<file path="src/rtl/awgn_pkg.sv">
// Shared types and constants for the AWGN generator sequencer.
package awgn_pkg;

  localparam int SAMPLE_W  = 16;
  localparam int SEED_W    = 32;
  localparam int SEED0_LSB = 0;
  localparam int SEED1_LSB = 32;

  typedef enum logic [2:0] {
    IDLE  = 3'd0,
    SEED  = 3'd1,
    WARM  = 3'd2,
    RUN   = 3'd3,
    DRAIN = 3'd4
  } state_t;

endpackage

</file>
<file path="src/rtl/awgn_pair_fifo.sv">
// Synchronous sample FIFO: up to two writes (wr0 then wr1) and one read per cycle.
// DEPTH must be a power of two so the pointers wrap naturally.
module awgn_pair_fifo #(
  parameter int DEPTH = 4,
  parameter int W     = 16
) (
  input  logic                   clock,
  input  logic                   rst,
  input  logic                   wr0_en,
  input  logic [W-1:0]           wr0_data,
  input  logic                   wr1_en,
  input  logic [W-1:0]           wr1_data,
  input  logic                   rd_en,
  output logic [W-1:0]           rd_data,
  output logic                   empty,
  output logic [$clog2(DEPTH):0] free
);

  localparam int AW = $clog2(DEPTH);
  localparam int CW = AW + 1;

  logic [W-1:0]  mem [DEPTH];
  logic [AW-1:0] wr_ptr;
  logic [AW-1:0] rd_ptr;
  logic [CW-1:0] count;
  logic          wr1_ok;
  logic          rd_ok;

  // wr1 is only meaningful alongside wr0 so the pair lands in order
  assign wr1_ok = wr0_en && wr1_en;
  assign rd_ok  = rd_en && !empty;

  always_ff @(posedge clock) begin
    if (wr0_en) mem[wr_ptr] <= wr0_data;
    if (wr1_ok) mem[wr_ptr + AW'(1)] <= wr1_data;
  end

  always_ff @(posedge clock) begin
    if (rst) begin
      wr_ptr <= '0;
      rd_ptr <= '0;
      count  <= '0;
    end else begin
      wr_ptr <= wr_ptr + AW'(wr0_en) + AW'(wr1_ok);
      rd_ptr <= rd_ptr + AW'(rd_ok);
      count  <= count + CW'(wr0_en) + CW'(wr1_ok) - CW'(rd_ok);
    end
  end

  assign rd_data = mem[rd_ptr];
  assign empty   = (count == '0);
  assign free    = CW'(DEPTH) - count;

endmodule

</file>
<file path="src/rtl/awgn_ctrl.sv">
// Sequencer for the boxmuller AWGN generator: seed, init, warm-up discard, then an
// exact-length sample stream. Define AWGN_SCALE_EN to add the scale_shift sigma control.
//
// state | meaning
// IDLE  | waiting for start
// SEED  | one-cycle gen_init with seeds applied
// WARM  | discarding WARMUP_PAIRS generator pairs
// RUN   | accepting pairs into the FIFO while space and quota remain
// DRAIN | generator stopped, emptying the FIFO to the stream
module awgn_ctrl #(
  parameter int WARMUP_PAIRS = 16,
  parameter int BURST_W      = 16,
  parameter int FIFO_DEPTH   = 4,
  parameter int SAMPLE_W     = awgn_pkg::SAMPLE_W
) (
  input  logic                clock,
  input  logic                rst,
  input  logic                start,
  input  logic [63:0]         seed_in,
  input  logic [BURST_W-1:0]  burst_len,
`ifdef AWGN_SCALE_EN
  input  logic [3:0]          scale_shift,
`endif
  output logic                busy,
  output logic                done,
  output logic                gen_init,
  output logic                gen_ce,
  output logic [31:0]         gen_seed0,
  output logic [31:0]         gen_seed1,
  input  logic                gen_x_en,
  input  logic [SAMPLE_W-1:0] gen_x0,
  input  logic [SAMPLE_W-1:0] gen_x1,
  output logic                m_valid,
  input  logic                m_ready,
  output logic [SAMPLE_W-1:0] m_data,
  output logic                m_last
);

  import awgn_pkg::*;

  localparam int CW = $clog2(FIFO_DEPTH) + 1;
  localparam int PW = BURST_W + 1;
  localparam int WW = (WARMUP_PAIRS < 2) ? 1 : $clog2(WARMUP_PAIRS + 1);

  state_t state, state_nxt;

  logic [BURST_W-1:0]  len_q;
  logic [BURST_W-1:0]  pair_cnt;
  logic [BURST_W-1:0]  dlv_cnt;
  logic [WW-1:0]       warm_cnt;
  logic [PW-1:0]       pair_target;
  logic                last_pair;
  logic                pairs_left;
  logic [CW-1:0]       fifo_free;
  logic [CW-1:0]       free_eff;
  logic                fifo_empty;
  logic [SAMPLE_W-1:0] fifo_head;
  logic [SAMPLE_W-1:0] wr0_data;
  logic [SAMPLE_W-1:0] wr1_data;
  logic                ce_run;
  logic                accept;
  logic                push1;
  logic                pop;
  logic                done_nxt;
  logic                start_ok;

  assign start_ok    = (state == IDLE) && start && (burst_len != '0);
  assign pair_target = (PW'(len_q) + PW'(1)) >> 1;
  assign pairs_left  = PW'(pair_cnt) < pair_target;
  assign last_pair   = (PW'(pair_cnt) + PW'(1)) == pair_target;

  // A pop this cycle frees a slot in time for the pair landing on the same edge
  assign free_eff = fifo_free + CW'(pop);
  assign ce_run   = (free_eff >= CW'(2)) && pairs_left;

  // odd burst: the second sample of the final pair is dropped
  assign push1 = accept && !(last_pair && len_q[0]);

  assign pop     = m_valid && m_ready;
  assign m_valid = !fifo_empty;
  assign m_data  = m_valid ? fifo_head : '0;
  assign m_last  = m_valid && (dlv_cnt == len_q - BURST_W'(1));
  assign busy    = (state != IDLE);

`ifdef AWGN_SCALE_EN
  logic [3:0] shift_q;

  always_ff @(posedge clock) begin
    if (rst) shift_q <= '0;
    else if (start_ok) shift_q <= scale_shift;
  end

  assign wr0_data = SAMPLE_W'($signed(gen_x0) >>> shift_q);
  assign wr1_data = SAMPLE_W'($signed(gen_x1) >>> shift_q);
`else
  assign wr0_data = gen_x0;
  assign wr1_data = gen_x1;
`endif

  always_ff @(posedge clock) begin
    if (rst) state <= IDLE;
    else state <= state_nxt;
  end

  always_comb begin
    state_nxt = state;
    gen_init  = 1'b0;
    gen_ce    = 1'b0;
    accept    = 1'b0;
    done_nxt  = 1'b0;
    case (state)
      IDLE: begin
        if (start) begin
          if (burst_len != '0) state_nxt = SEED;
          else done_nxt = 1'b1;
        end
      end
      SEED: begin
        gen_init  = 1'b1;
        gen_ce    = 1'b1;
        state_nxt = (WARMUP_PAIRS == 0) ? RUN : WARM;
      end
      WARM: begin
        gen_ce = 1'b1;
        if (gen_x_en && (warm_cnt == WW'(1))) state_nxt = RUN;
      end
      RUN: begin
        gen_ce = ce_run;
        accept = ce_run && gen_x_en;
        if (accept && last_pair) state_nxt = DRAIN;
      end
      DRAIN: begin
        if (pop && m_last) begin
          state_nxt = IDLE;
          done_nxt  = 1'b1;
        end
      end
      default: state_nxt = IDLE;
    endcase
  end

  always_ff @(posedge clock) begin
    if (rst) begin
      done      <= 1'b0;
      gen_seed0 <= '0;
      gen_seed1 <= '0;
      len_q     <= '0;
      pair_cnt  <= '0;
      dlv_cnt   <= '0;
      warm_cnt  <= '0;
    end else begin
      done <= done_nxt;
      if (start_ok) begin
        gen_seed0 <= seed_in[SEED0_LSB +: SEED_W];
        gen_seed1 <= seed_in[SEED1_LSB +: SEED_W];
        len_q     <= burst_len;
        pair_cnt  <= '0;
        dlv_cnt   <= '0;
        warm_cnt  <= WW'(WARMUP_PAIRS);
      end else begin
        if ((state == WARM) && gen_x_en) warm_cnt <= warm_cnt - WW'(1);
        if (accept) pair_cnt <= pair_cnt + BURST_W'(1);
        if (pop && (dlv_cnt != len_q)) dlv_cnt <= dlv_cnt + BURST_W'(1);
      end
    end
  end

  awgn_pair_fifo #(
    .DEPTH (FIFO_DEPTH),
    .W     (SAMPLE_W)
  ) u_fifo (
    .clock    (clock),
    .rst      (rst),
    .wr0_en   (accept),
    .wr0_data (wr0_data),
    .wr1_en   (push1),
    .wr1_data (wr1_data),
    .rd_en    (pop),
    .rd_data  (fifo_head),
    .empty    (fifo_empty),
    .free     (fifo_free)
  );

endmodule

</file>
<file path="config.mk">
export PLATFORM = asap7
export DESIGN_NAME = awgn_ctrl
export DESIGN_NICKNAME = d
export VERILOG_FILES = /design/src/rtl/awgn_pkg.sv /design/src/rtl/awgn_pair_fifo.sv /design/src/rtl/awgn_ctrl.sv
export SDC_FILE = /design/constraint.sdc
export NUM_CORES = 1
export LEC_CHECK = 0
export BUFFER_PORTS_ARGS = -buffer_cell BUFx4_ASAP7_75t_R
export CORE_MARGIN = 2
export CORE_UTILIZATION = 50
export CORNER = WC
export DETAILED_ROUTE_END_ITERATION = 10
export PLACE_DENSITY_LB_ADDON = 0.08
export SLEW_MARGIN = 30
export SYNTH_ARGS = -nofsm -noshare
export SYNTH_HDL_FRONTEND = slang
export SYNTH_SLANG_ARGS = --single-unit
</file>
<file path="constraint.sdc">
# times in ps, capacitances in fF
create_clock -name clock -period 2300 [get_ports clock]
set_input_delay 230 -clock clock [delete_from_list [all_inputs] [get_ports clock]]
set_output_delay 230 -clock clock [all_outputs]
set_load 10 [all_outputs]
</file>
==> impl_metrics.ini, run 1 <==
[run_status]
status = completed

[power_and_ir_drop]
p_per_area_mw_per_mm2 = 1810
power.total_mw = 0.335
cellLeakagePower_nw = 2490
peakVddDrop_mv = 0.565

[sta]
fin_tns_setup_ps = 0
fin_skew_ps = 9.66
setup_viol = 0
slew_headroom_pct = 35.3
grt_setup_unrepaired = no
finalMaxSlewViolations = 0
period_share_pct = 57.4
final_hold_viol_count = 0
fmax_ghz = 0.758
period_needed_ps = 1319
worst_pin_slew_ps = 207

[yosys]
synth_seq_area_share_pct = 33.7
syn_nets = 1472
ys_top_cells_by_area = DFFHQNx1 (34%), OA211x2 (9.4%), BUFx2 (7.7%)
yosysMostFrequentCell = DFFHQNx1
synth.distinct_cells = 41
yosysTopAreaCell = DFFHQNx1
synth-async-reset-ratio_pct = 0
synth-xor-area-share_pct = 8.01
netlist_area_um2 = 166
synth.top_cells.by_count = DFFHQNx1 (192), INVx1 (178), BUFx2 (176)
synthCells = 1353
ys_seq_elements = 192
synth.top_cell.area_share_pct = 33.7
yosys_warnings = 1
ys_dominant_reg_cell = DFFHQNx1
yosys.area_share.adder_pct = 0.246
synth-simple-area-share_pct = 17.8
synth_area_per_cell_um2 = 0.123
synth_comb_area_leader = compound AO/OA/AOI/OAI gates
synth_compound_area_share_pct = 26.9

[die]
row_count = 66
io_pins = 203
initial_utilization_pct = 51.4
die_area_um2 = 494
core_um2 = 323
fp.dieH_um = 22.2
die_w_um = 22.2

[drt]
routed-wl-m4_um = 538
route.detailed.drc = 0
postRouteWirelength_um = 4030
ant_nets = 0
dr_wl_m3_um = 1730
m2Wirelength_um = 1590
wl_per_cell_um = 2.61
dr.pass1.iters = 4
viasPerCell = 7.86
drt_iter0_drc = 448
vias = 12131

[critical_path]
critPathRequiredTime_ps = 2407
end_kind = register
crit_type = reg2reg
path_max_fanout = 31
crit_path_start_kind = register
arrival_ps = 1426

[min_path]
hold_path_class = reg2reg

[clock_network]
cts_setup_buffers = 0
clk_path_buf_depth = 2
cts_tree = done
htree_levels = 4
clk_pin_slew_ps = 29
hold_buffers = 0
cts-root-buf = BUFx4
clk_latency_ps = 129
cts_sinks = 192
post_cts_resized = 0
cts_made_buffers = 17

[final_layout]
area_growth_pct = 11.5
area.sequential_um2 = 56.0
drive_gt1_share_pct = 44.0
multi_input_area_um2 = 87.9
nNetsFinal = 1517
diodes = 0
fillCellCount = 1725

[placed_design]
globalplace.congestion = 0.571
io_buffers = 202
place_hpwl_um = 2960

[grt]
grt_pass1_vias = 10822
globalRouteTotalUtil_pct = 9.68
grt_pass1_wl_um = 6010
overflow = 0
grt_max_degree = 92

[job]
max-cap-violations = 0
==> cell families (layout without fill, tap and decap cells) <==
kind of cell,Yosys count,in the layout
compound gates,387,387
fa+ha+maj,2,2
xor+xnor,83,83
buf+inv,371,429
simple gates,318,318
flops,192,192
==> final timing paths <==
kind | start | end | slack, ps | cells after the start
hold / removal | u_fifo.mem[1][7] | u_fifo.mem[1][7] | 101 | 2
setup reg to reg | len_q[0] | u_fifo.count[2] | 981 | 17
setup / recovery | len_q[0] | u_fifo.count[2] | 981 | 17
hold reg to reg | u_fifo.mem[1][7] | u_fifo.mem[1][7] | 101 | 2
==> power breakdown <==
group,switching [mW],internal (mW)
combinational,0.0787,0.0684
clock,0.0297,0.0406
sequential,0.0118,0.104
==> routing by layer <==
layer / share of wire [%] / global-route usage (%)
M2: 39 / 22.3
M7: 0 / 0
M5: 4.4 / 3.29
M6: 0 / 0
M3: 43 / 16.9
M4: 13 / 5.32
==> worst max-delay path, stage by stage, from the launching register on <==
cell	delay (ps)
DFFHQNx1	144
OR5x1	145
OR4x1	115
OR3x1	89
AND3x1	46
OR4x1	70
NOR2x1	30
AOI211x1	84
NAND2x1	90
BUFx4f	57
INVx2	57
BUFx2	103
FAx1	53
INVx1	31
FAx1	39
XNOR2x2	65
XNOR2x2	43
AND2x2	28
==> placed cells by master, fill, tap and decap left out, drive strengths merged, types with 20 or more instances in the layout <==
master / instances
OR2: 24
NAND2: 71
AO21: 106
XOR2: 22
OA21: 34
INV: 182
OA222: 20
OR3: 35
AND2: 44
DFFHQN: 192
OR4: 34
NOR2: 22
OAI21: 22
AO32: 24
OA211: 134
BUF: 245
AND3: 49
XNOR2: 61
==> cell type report <==
class / instances / area share [%]
Sequential cell: 192 / 30.2
Clock buffer: 27 / 2.99
Multi-Input combinational cell: 790 / 47.4
Inverter: 179 / 4.24
Clock inverter: 5 / 0.543
Timing Repair Buffer: 218 / 12.5
Tap cell: 132 / 2.08
==> flip-flops by register name, indices dropped and copies added, names as in the netlist <==
register	flops
u_fifo.wr_ptr	2
state	3
gen_seed1	32
len_q	16
dlv_cnt	16
gen_seed0	32
done	1
u_fifo.mem	64
pair_cnt	16
u_fifo.count	3
u_fifo.rd_ptr	2
warm_cnt	5
==> stage by stage <==
stage	util (%)	hold WS [ps]	setup slack, ps	instances	cell area [um2]
finish	57.3	101	981	1543	185
global route	57.3	105	931	1543	185
CTS	56.9	101	981	1539	184
detailed placement	54.9	101	984	1507	177
global placement	54.7	100	901	1503	177
floorplan	-	98.8	1280	1353	166
(Power assumes the default switching activity.)
==> run 2, diff against run 1 <==
- clock period: 2300 -> 1140 ps (I/O delays scaled with it)
==> run 2 against run 1 <==
Clock skew decreased by 0.60 ps; sequential cell count unchanged; register-to-register slack got worse by 880 ps; power increased by 110%; critical path type unchanged; utilization increased by 0.52 points; clock power increased by 120%; critical path depth decreased by 2; sequential power increased by 97%; maximum frequency increased by 27%; non-clock buffer count increased by 13; critical endpoint unchanged.
==> impl_metrics.ini, run 2 (synthesis results as in run 1) <==
[placed_design]
place_hpwl_um = 2980
globalplace.congestion = 0.597
io_buffers = 202
place_inst = 1518

[clock_network]
clk_latency_ps = 131
cts_tree = done
htree_levels = 4
cts_setup_buffers = 0
post_cts_resized = 0
cts-root-buf = BUFx4
clk_pin_slew_ps = 28
cts_made_buffers = 17
cts_sinks = 192
clk_path_buf_depth = 2
hold_buffers = 0

[sta]
fmax_ghz = 0.961
period_needed_ps = 1041
whs_ps = 17.5
setup_viol = 0
fin_tns_setup_ps = 0
final_hold_viol_count = 0
period_share_pct = 91.3
slew_headroom_pct = 30.8
grt_setup_unrepaired = no
finalMaxSlewViolations = 0
fin_skew_ps = 9.06
worst_pin_slew_ps = 222

[grt]
overflow = 0
grt_pass1_wl_um = 6030
grt_max_degree = 93
globalRouteTotalUtil_pct = 9.69
grt_pass1_vias = 10829

[power_and_ir_drop]
p_per_area_mw_per_mm2 = 3690
cellLeakagePower_nw = 2540
power.total_mw = 0.690
p_int_mw = 0.444
p_comb_share_pct = 44.6
p_sw_share_pct = 35.3
p_seq_share_pct = 33.1
peakVddDrop_mv = 1.39
clock_power_share_pct = 22.3
p_sw_mw = 0.243

[final_layout]
finish.utilization_pct = 57.8
stdcell_count = 1556
nNetsFinal = 1530
area_growth_pct = 12.5
final_cell_mix = BUFx4 (203), DFFHQNx1 (190), INVx1 (177)
diodes = 0
final_common_cell = BUFx4
drive_gt1_share_pct = 44.6
largest_register_ffs = 64
regMostFlops = u_fifo.mem
largestRegisters = u_fifo.mem x64, gen_seed0 x32, gen_seed1 x32
fillCellCount = 1727

[drt]
ant_nets = 0
m2Wirelength_um = 1560
wl_per_cell_um = 2.58
dr.pass1.iters = 4
vias = 12265
route.detailed.drc = 0
postRouteWirelength_um = 4010
viasPerCell = 7.88
routed-wl-m4_um = 549
dr_wl_m3_um = 1730
drt_iter0_drc = 491

[critical_path]
crit_type = reg2reg
crit_path_start_kind = register
end_kind = register
critPathRequiredTime_ps = 1263
arrival_ps = 1164
path_max_fanout = 9

[die]
row_count = 66
fp.dieH_um = 22.2
initial_utilization_pct = 51.4
io_pins = 203
die_w_um = 22.2
core_um2 = 323
die_area_um2 = 494

[job]
max-cap-violations = 0

[run_status]
status = completed

[min_path]
hold_path_class = in2reg
-- run 2: worst paths after layout --
check,start,end,slack (ps),cells past startpoint
worst max-delay path,len_q[2],u_fifo.count[2],99,15
worst min-delay path,rst,state[2],17,2
worst max register to register,len_q[2],u_fifo.count[2],99,15
worst min register to register,u_fifo.mem[1][7],u_fifo.mem[1][7],101,2
-- run 2: cell type report --
cell class | count | area, um2 | share of cell area [%]
clock buffer | 28 | 6.30 | 3.37
sequential | 192 | 56.0 | 30.0
multi-input combinational | 790 | 87.9 | 47.0
timing repair buffer | 231 | 24.3 | 13.0
clock inverter | 4 | 0.671 | 0.359
inverter | 179 | 7.86 | 4.21
tap | 132 | 3.85 | 2.06
-- run 2: layer usage --
layer,part of all wire [%],track usage (%),vias up
M1,-,-,4736
M2,39,21.9,6566
M3,43,17.1,819
M4,14,5.82,139
M5,4.4,2.98,5
M6,0.050,0,0
M7,0,0,-
-- run 2: stage by stage --
stage / setup WS [ps] / area, um2
floorplan: 120 / 166
global placement: 115 / 177
detailed placement: 104 / 179
CTS: 100 / 186
global route: 65.5 / 187
finish: 99.4 / 187
-- run 2: power by group through the flow --
| stage | logic (mW) | registers (mW) | clock network [mW] |
|---|---|---|---|
| 4_1_cts | 0.300 | 0.233 | 0.155 |
| 5_1_grt | 0.320 | 0.230 | 0.160 |
| 6_report | 0.307 | 0.228 | 0.154 |
| 2_1_floorplan | 0.261 | 0.227 | 0 |
| 3_3_place_gp | 0.299 | 0.238 | 0 |
| 3_5_place_dp | 0.299 | 0.238 | 0 |
-- run 2: worst max-delay path: stages (launching register included) --
cell      delay, ps
DFFHQNx1        117
OR5x1           107
OR4x1           105
OR3x1            88
OA211x2          77
OR4x1            59
OR5x1            92
OR3x2            80
AO21x1           53
NAND2x1          32
FAx1             30
INVx1            27
FAx1             30
XNOR2x2          52
XNOR2x2          52
AND2x2           29
==> run 3, diff against run 2 <==
- SYNTH_HIERARCHICAL: not set -> 1
- SYNTH_MINIMUM_KEEP_SIZE: not set -> 0
==> run 3 against run 2 <==
Synthesized cell count is 8.0% higher; critical path depth unchanged; clock-buffer cell count fell by 9; wire length up 6.5%; utilization decreased by 1.4 points; sequential power is 13% lower; non-clock buffer count is 1 higher; clock skew grew 0.71 ps; combinational power decreased by 46%; critical path type unchanged; highest routed layer unchanged.
==> impl_metrics.ini, run 3 <==
[run_status]
status = completed

[drt]
ant_nets = 0
viasPerCell = 7.72
dr.pass1.iters = 4
vias = 12869
wl_per_cell_um = 2.56
drt_iter0_drc = 358
route.detailed.drc = 0
postRouteWirelength_um = 4270

[sta]
worst_pin_slew_ps = 211
fmax_ghz = 0.961
period_share_pct = 91.3
slew_headroom_pct = 34.1
grt_setup_unrepaired = no
period_needed_ps = 1040
fin_skew_ps = 9.78
finalMaxSlewViolations = 0
setup_viol = 0
whs_ps = 34.2
fin_tns_setup_ps = 0
final_hold_viol_count = 0

[grt]
overflow = 0
globalRouteTotalUtil_pct = 9.60
grt_max_degree = 94
grt_pass1_vias = 11636
grt_pass1_wl_um = 6480

[yosys]
ys_dominant_reg_cell = DFFHQNx1
synth-xor-area-share_pct = 6.07
synth_comb_area_leader = compound AO/OA/AOI/OAI gates
ys_seq_elements = 192
synth-simple-area-share_pct = 20.3
synth_area_per_cell_um2 = 0.121
yosysTopAreaCell = DFFHQNx1
synth.top_cells.by_count = DFFHQNx1 (192), AO21x1 (174), BUFx2 (169)
ys_top_cells_by_area = DFFHQNx1 (32%), AO21x1 (8.6%), OA211x2 (8.1%)
yosys_warnings = 33
synth_compound_area_share_pct = 28.5
synth.top_cell.area_share_pct = 31.6
synthCells = 1461
yosysMostFrequentCell = DFFHQNx1
synth.distinct_cells = 49
yosys.area_share.adder_pct = 0.453
synth_seq_area_share_pct = 31.6
synth-async-reset-ratio_pct = 0
netlist_area_um2 = 177
syn_nets = 1580

[clock_network]
cts_made_buffers = 17
cts-root-buf = BUFx4
clk_latency_ps = 133
cts_sinks = 192
cts_tree = done
clk_pin_slew_ps = 31
htree_levels = 4
clk_path_buf_depth = 2
cts_setup_buffers = 0

[min_path]
hold_path_class = in2reg
hold_path_depth = 2

[power_and_ir_drop]
p_comb_share_pct = 33.5
p_sw_mw = 0.162
peakVddDrop_mv = 0.954
p_seq_share_pct = 39.9
cellLeakagePower_nw = 2640
clock_power_share_pct = 26.6
p_sw_share_pct = 32.7
p_int_mw = 0.331
p_per_area_mw_per_mm2 = 2520

[critical_path]
cp_cell_sequence = OR4x1, OR5x1, NOR2x1, XNOR2x2, OA211x2, OA33x2, OR3x1, OA21x2, NAND2x2, INVx3, FAx1, FAx1, XOR2x2, XNOR2x2, AND2x2
critPathRequiredTime_ps = 1264
crit_path_start_kind = register
crit_type = reg2reg
arrival_ps = 1165
cp_slowest_cell = DFFHQNx1
end_kind = register
critical_path.top_delay_family = simple AND/OR/NAND/NOR gates
max_stage_delay_ps = 123
r2r_cells = 15
cp.depth = 15
path_max_fanout = 19
critPathBufInv = 1

[final_layout]
final_cell_mix = BUFx4 (203), DFFHQNx1 (189), AO21x1 (174)
diodes = 0
final_common_cell = BUFx4
nNetsFinal = 1635
largestRegisters = u_fifo/mem x64, gen_seed0 x32, gen_seed1 x32
area_growth_pct = 11.2
largest_register_ffs = 64
fillCellCount = 1896
drive_gt1_share_pct = 40.4
regMostFlops = u_fifo/mem

[placed_design]
io_buffers = 202
place_hpwl_um = 3110
globalplace.congestion = 0.559

[die]
die_w_um = 22.8
die_area_um2 = 520
initial_utilization_pct = 50.7
core_um2 = 349
row_count = 69
io_pins = 203
fp.dieH_um = 22.8

[job]
max-cap-violations = 0
run 3: cell types whose count changed after synthesis, sizes merged, moves of 12 or more:
cell / before / now
AND4: 17 / 31
AO21: 106 / 175
AO32: 24 / 1
AOI21: 13 / 26
INV: 179 / 163
NAND2: 71 / 96
NOR2: 22 / 43
OA21: 34 / 67
OA222: 20 / 1
XNOR2: 61 / 49
run 3: final timing paths:
path,end,slack (ps),from
max,u_fifo/count[2],100,pair_cnt[1]
min,u_fifo/mem[0][12],34,gen_x1[12]
max reg2reg,u_fifo/count[2],100,pair_cnt[1]
min reg2reg,u_fifo/mem[1][14],78,u_fifo/mem[1][14]
run 3: cells by family after synthesis:
kind of cell	Yosys count
AO/OA/AOI/OAI	458
XOR/XNOR	67
adder cells (fa/ha/maj)	5
buffers and inverters	359
flip-flops	192
AND/OR/NAND/NOR	380
run 3: metrics by stage:
step	setup slack [ps]	utilization (%)	power, mW	instance area, um2	instances
after global placement	123	53.6	0.368	187	1620
after CTS	105	56.0	0.497	195	1660
after global routing	75.1	56.4	0.511	197	1667
after floorplan	176	-	0.345	177	1461
final	99.6	56.4	0.496	197	1667
after detailed placement	114	54.0	0.369	188	1628
run 3: layer usage:
metal / vias up / global-route usage, % / routed length, um
M7: - / 0 / 0
M6: 0 / 0.174 / 8
M5: 8 / 3.40 / 210
M4: 173 / 4.99 / 481
M3: 704 / 17.9 / 1940
M2: 6887 / 20.8 / 1630
M1: 5097 / - / -
run 3: final cells by class:
class	count	area, um2	area share (%)
clock buffer	19	3.92	1.99
clock inverter	13	3.19	1.62
multi-input combinational	910	98.0	49.8
tap	138	4.02	2.04
timing repair buffer	232	24.4	12.4
inverter	163	7.25	3.68
sequential	192	56.0	28.5
run 3: worst reg2reg max path: cells and delay by family (launching register included):
| kind | cells | stage delay, ps |
|---|---|---|
| xor+xnor | 3 | 179 |
| buf+inv | 1 | 69 |
| flops | 1 | 123 |
| compound gates | 3 | 165 |
| fa+ha+maj | 2 | 109 |
| simple gates | 6 | 387 |
run 3: timing repair:
item | 4_1_cts | 5_1_grt
setup endpoints to repair | 0 | 0
hold buffers | 0 | 1
hold endpoints to repair | 0 | 1
resized for setup | 0 | 0
run 3: power groups by stage:
stage	sequential (mW)	clock [mW]	combinational, mW
2_1_floorplan	0.199	0	0.146
3_3_place_gp	0.204	0	0.164
4_1_cts	0.198	0.133	0.166
5_1_grt	0.199	0.139	0.173
3_5_place_dp	0.204	0	0.165
6_report	0.198	0.132	0.167
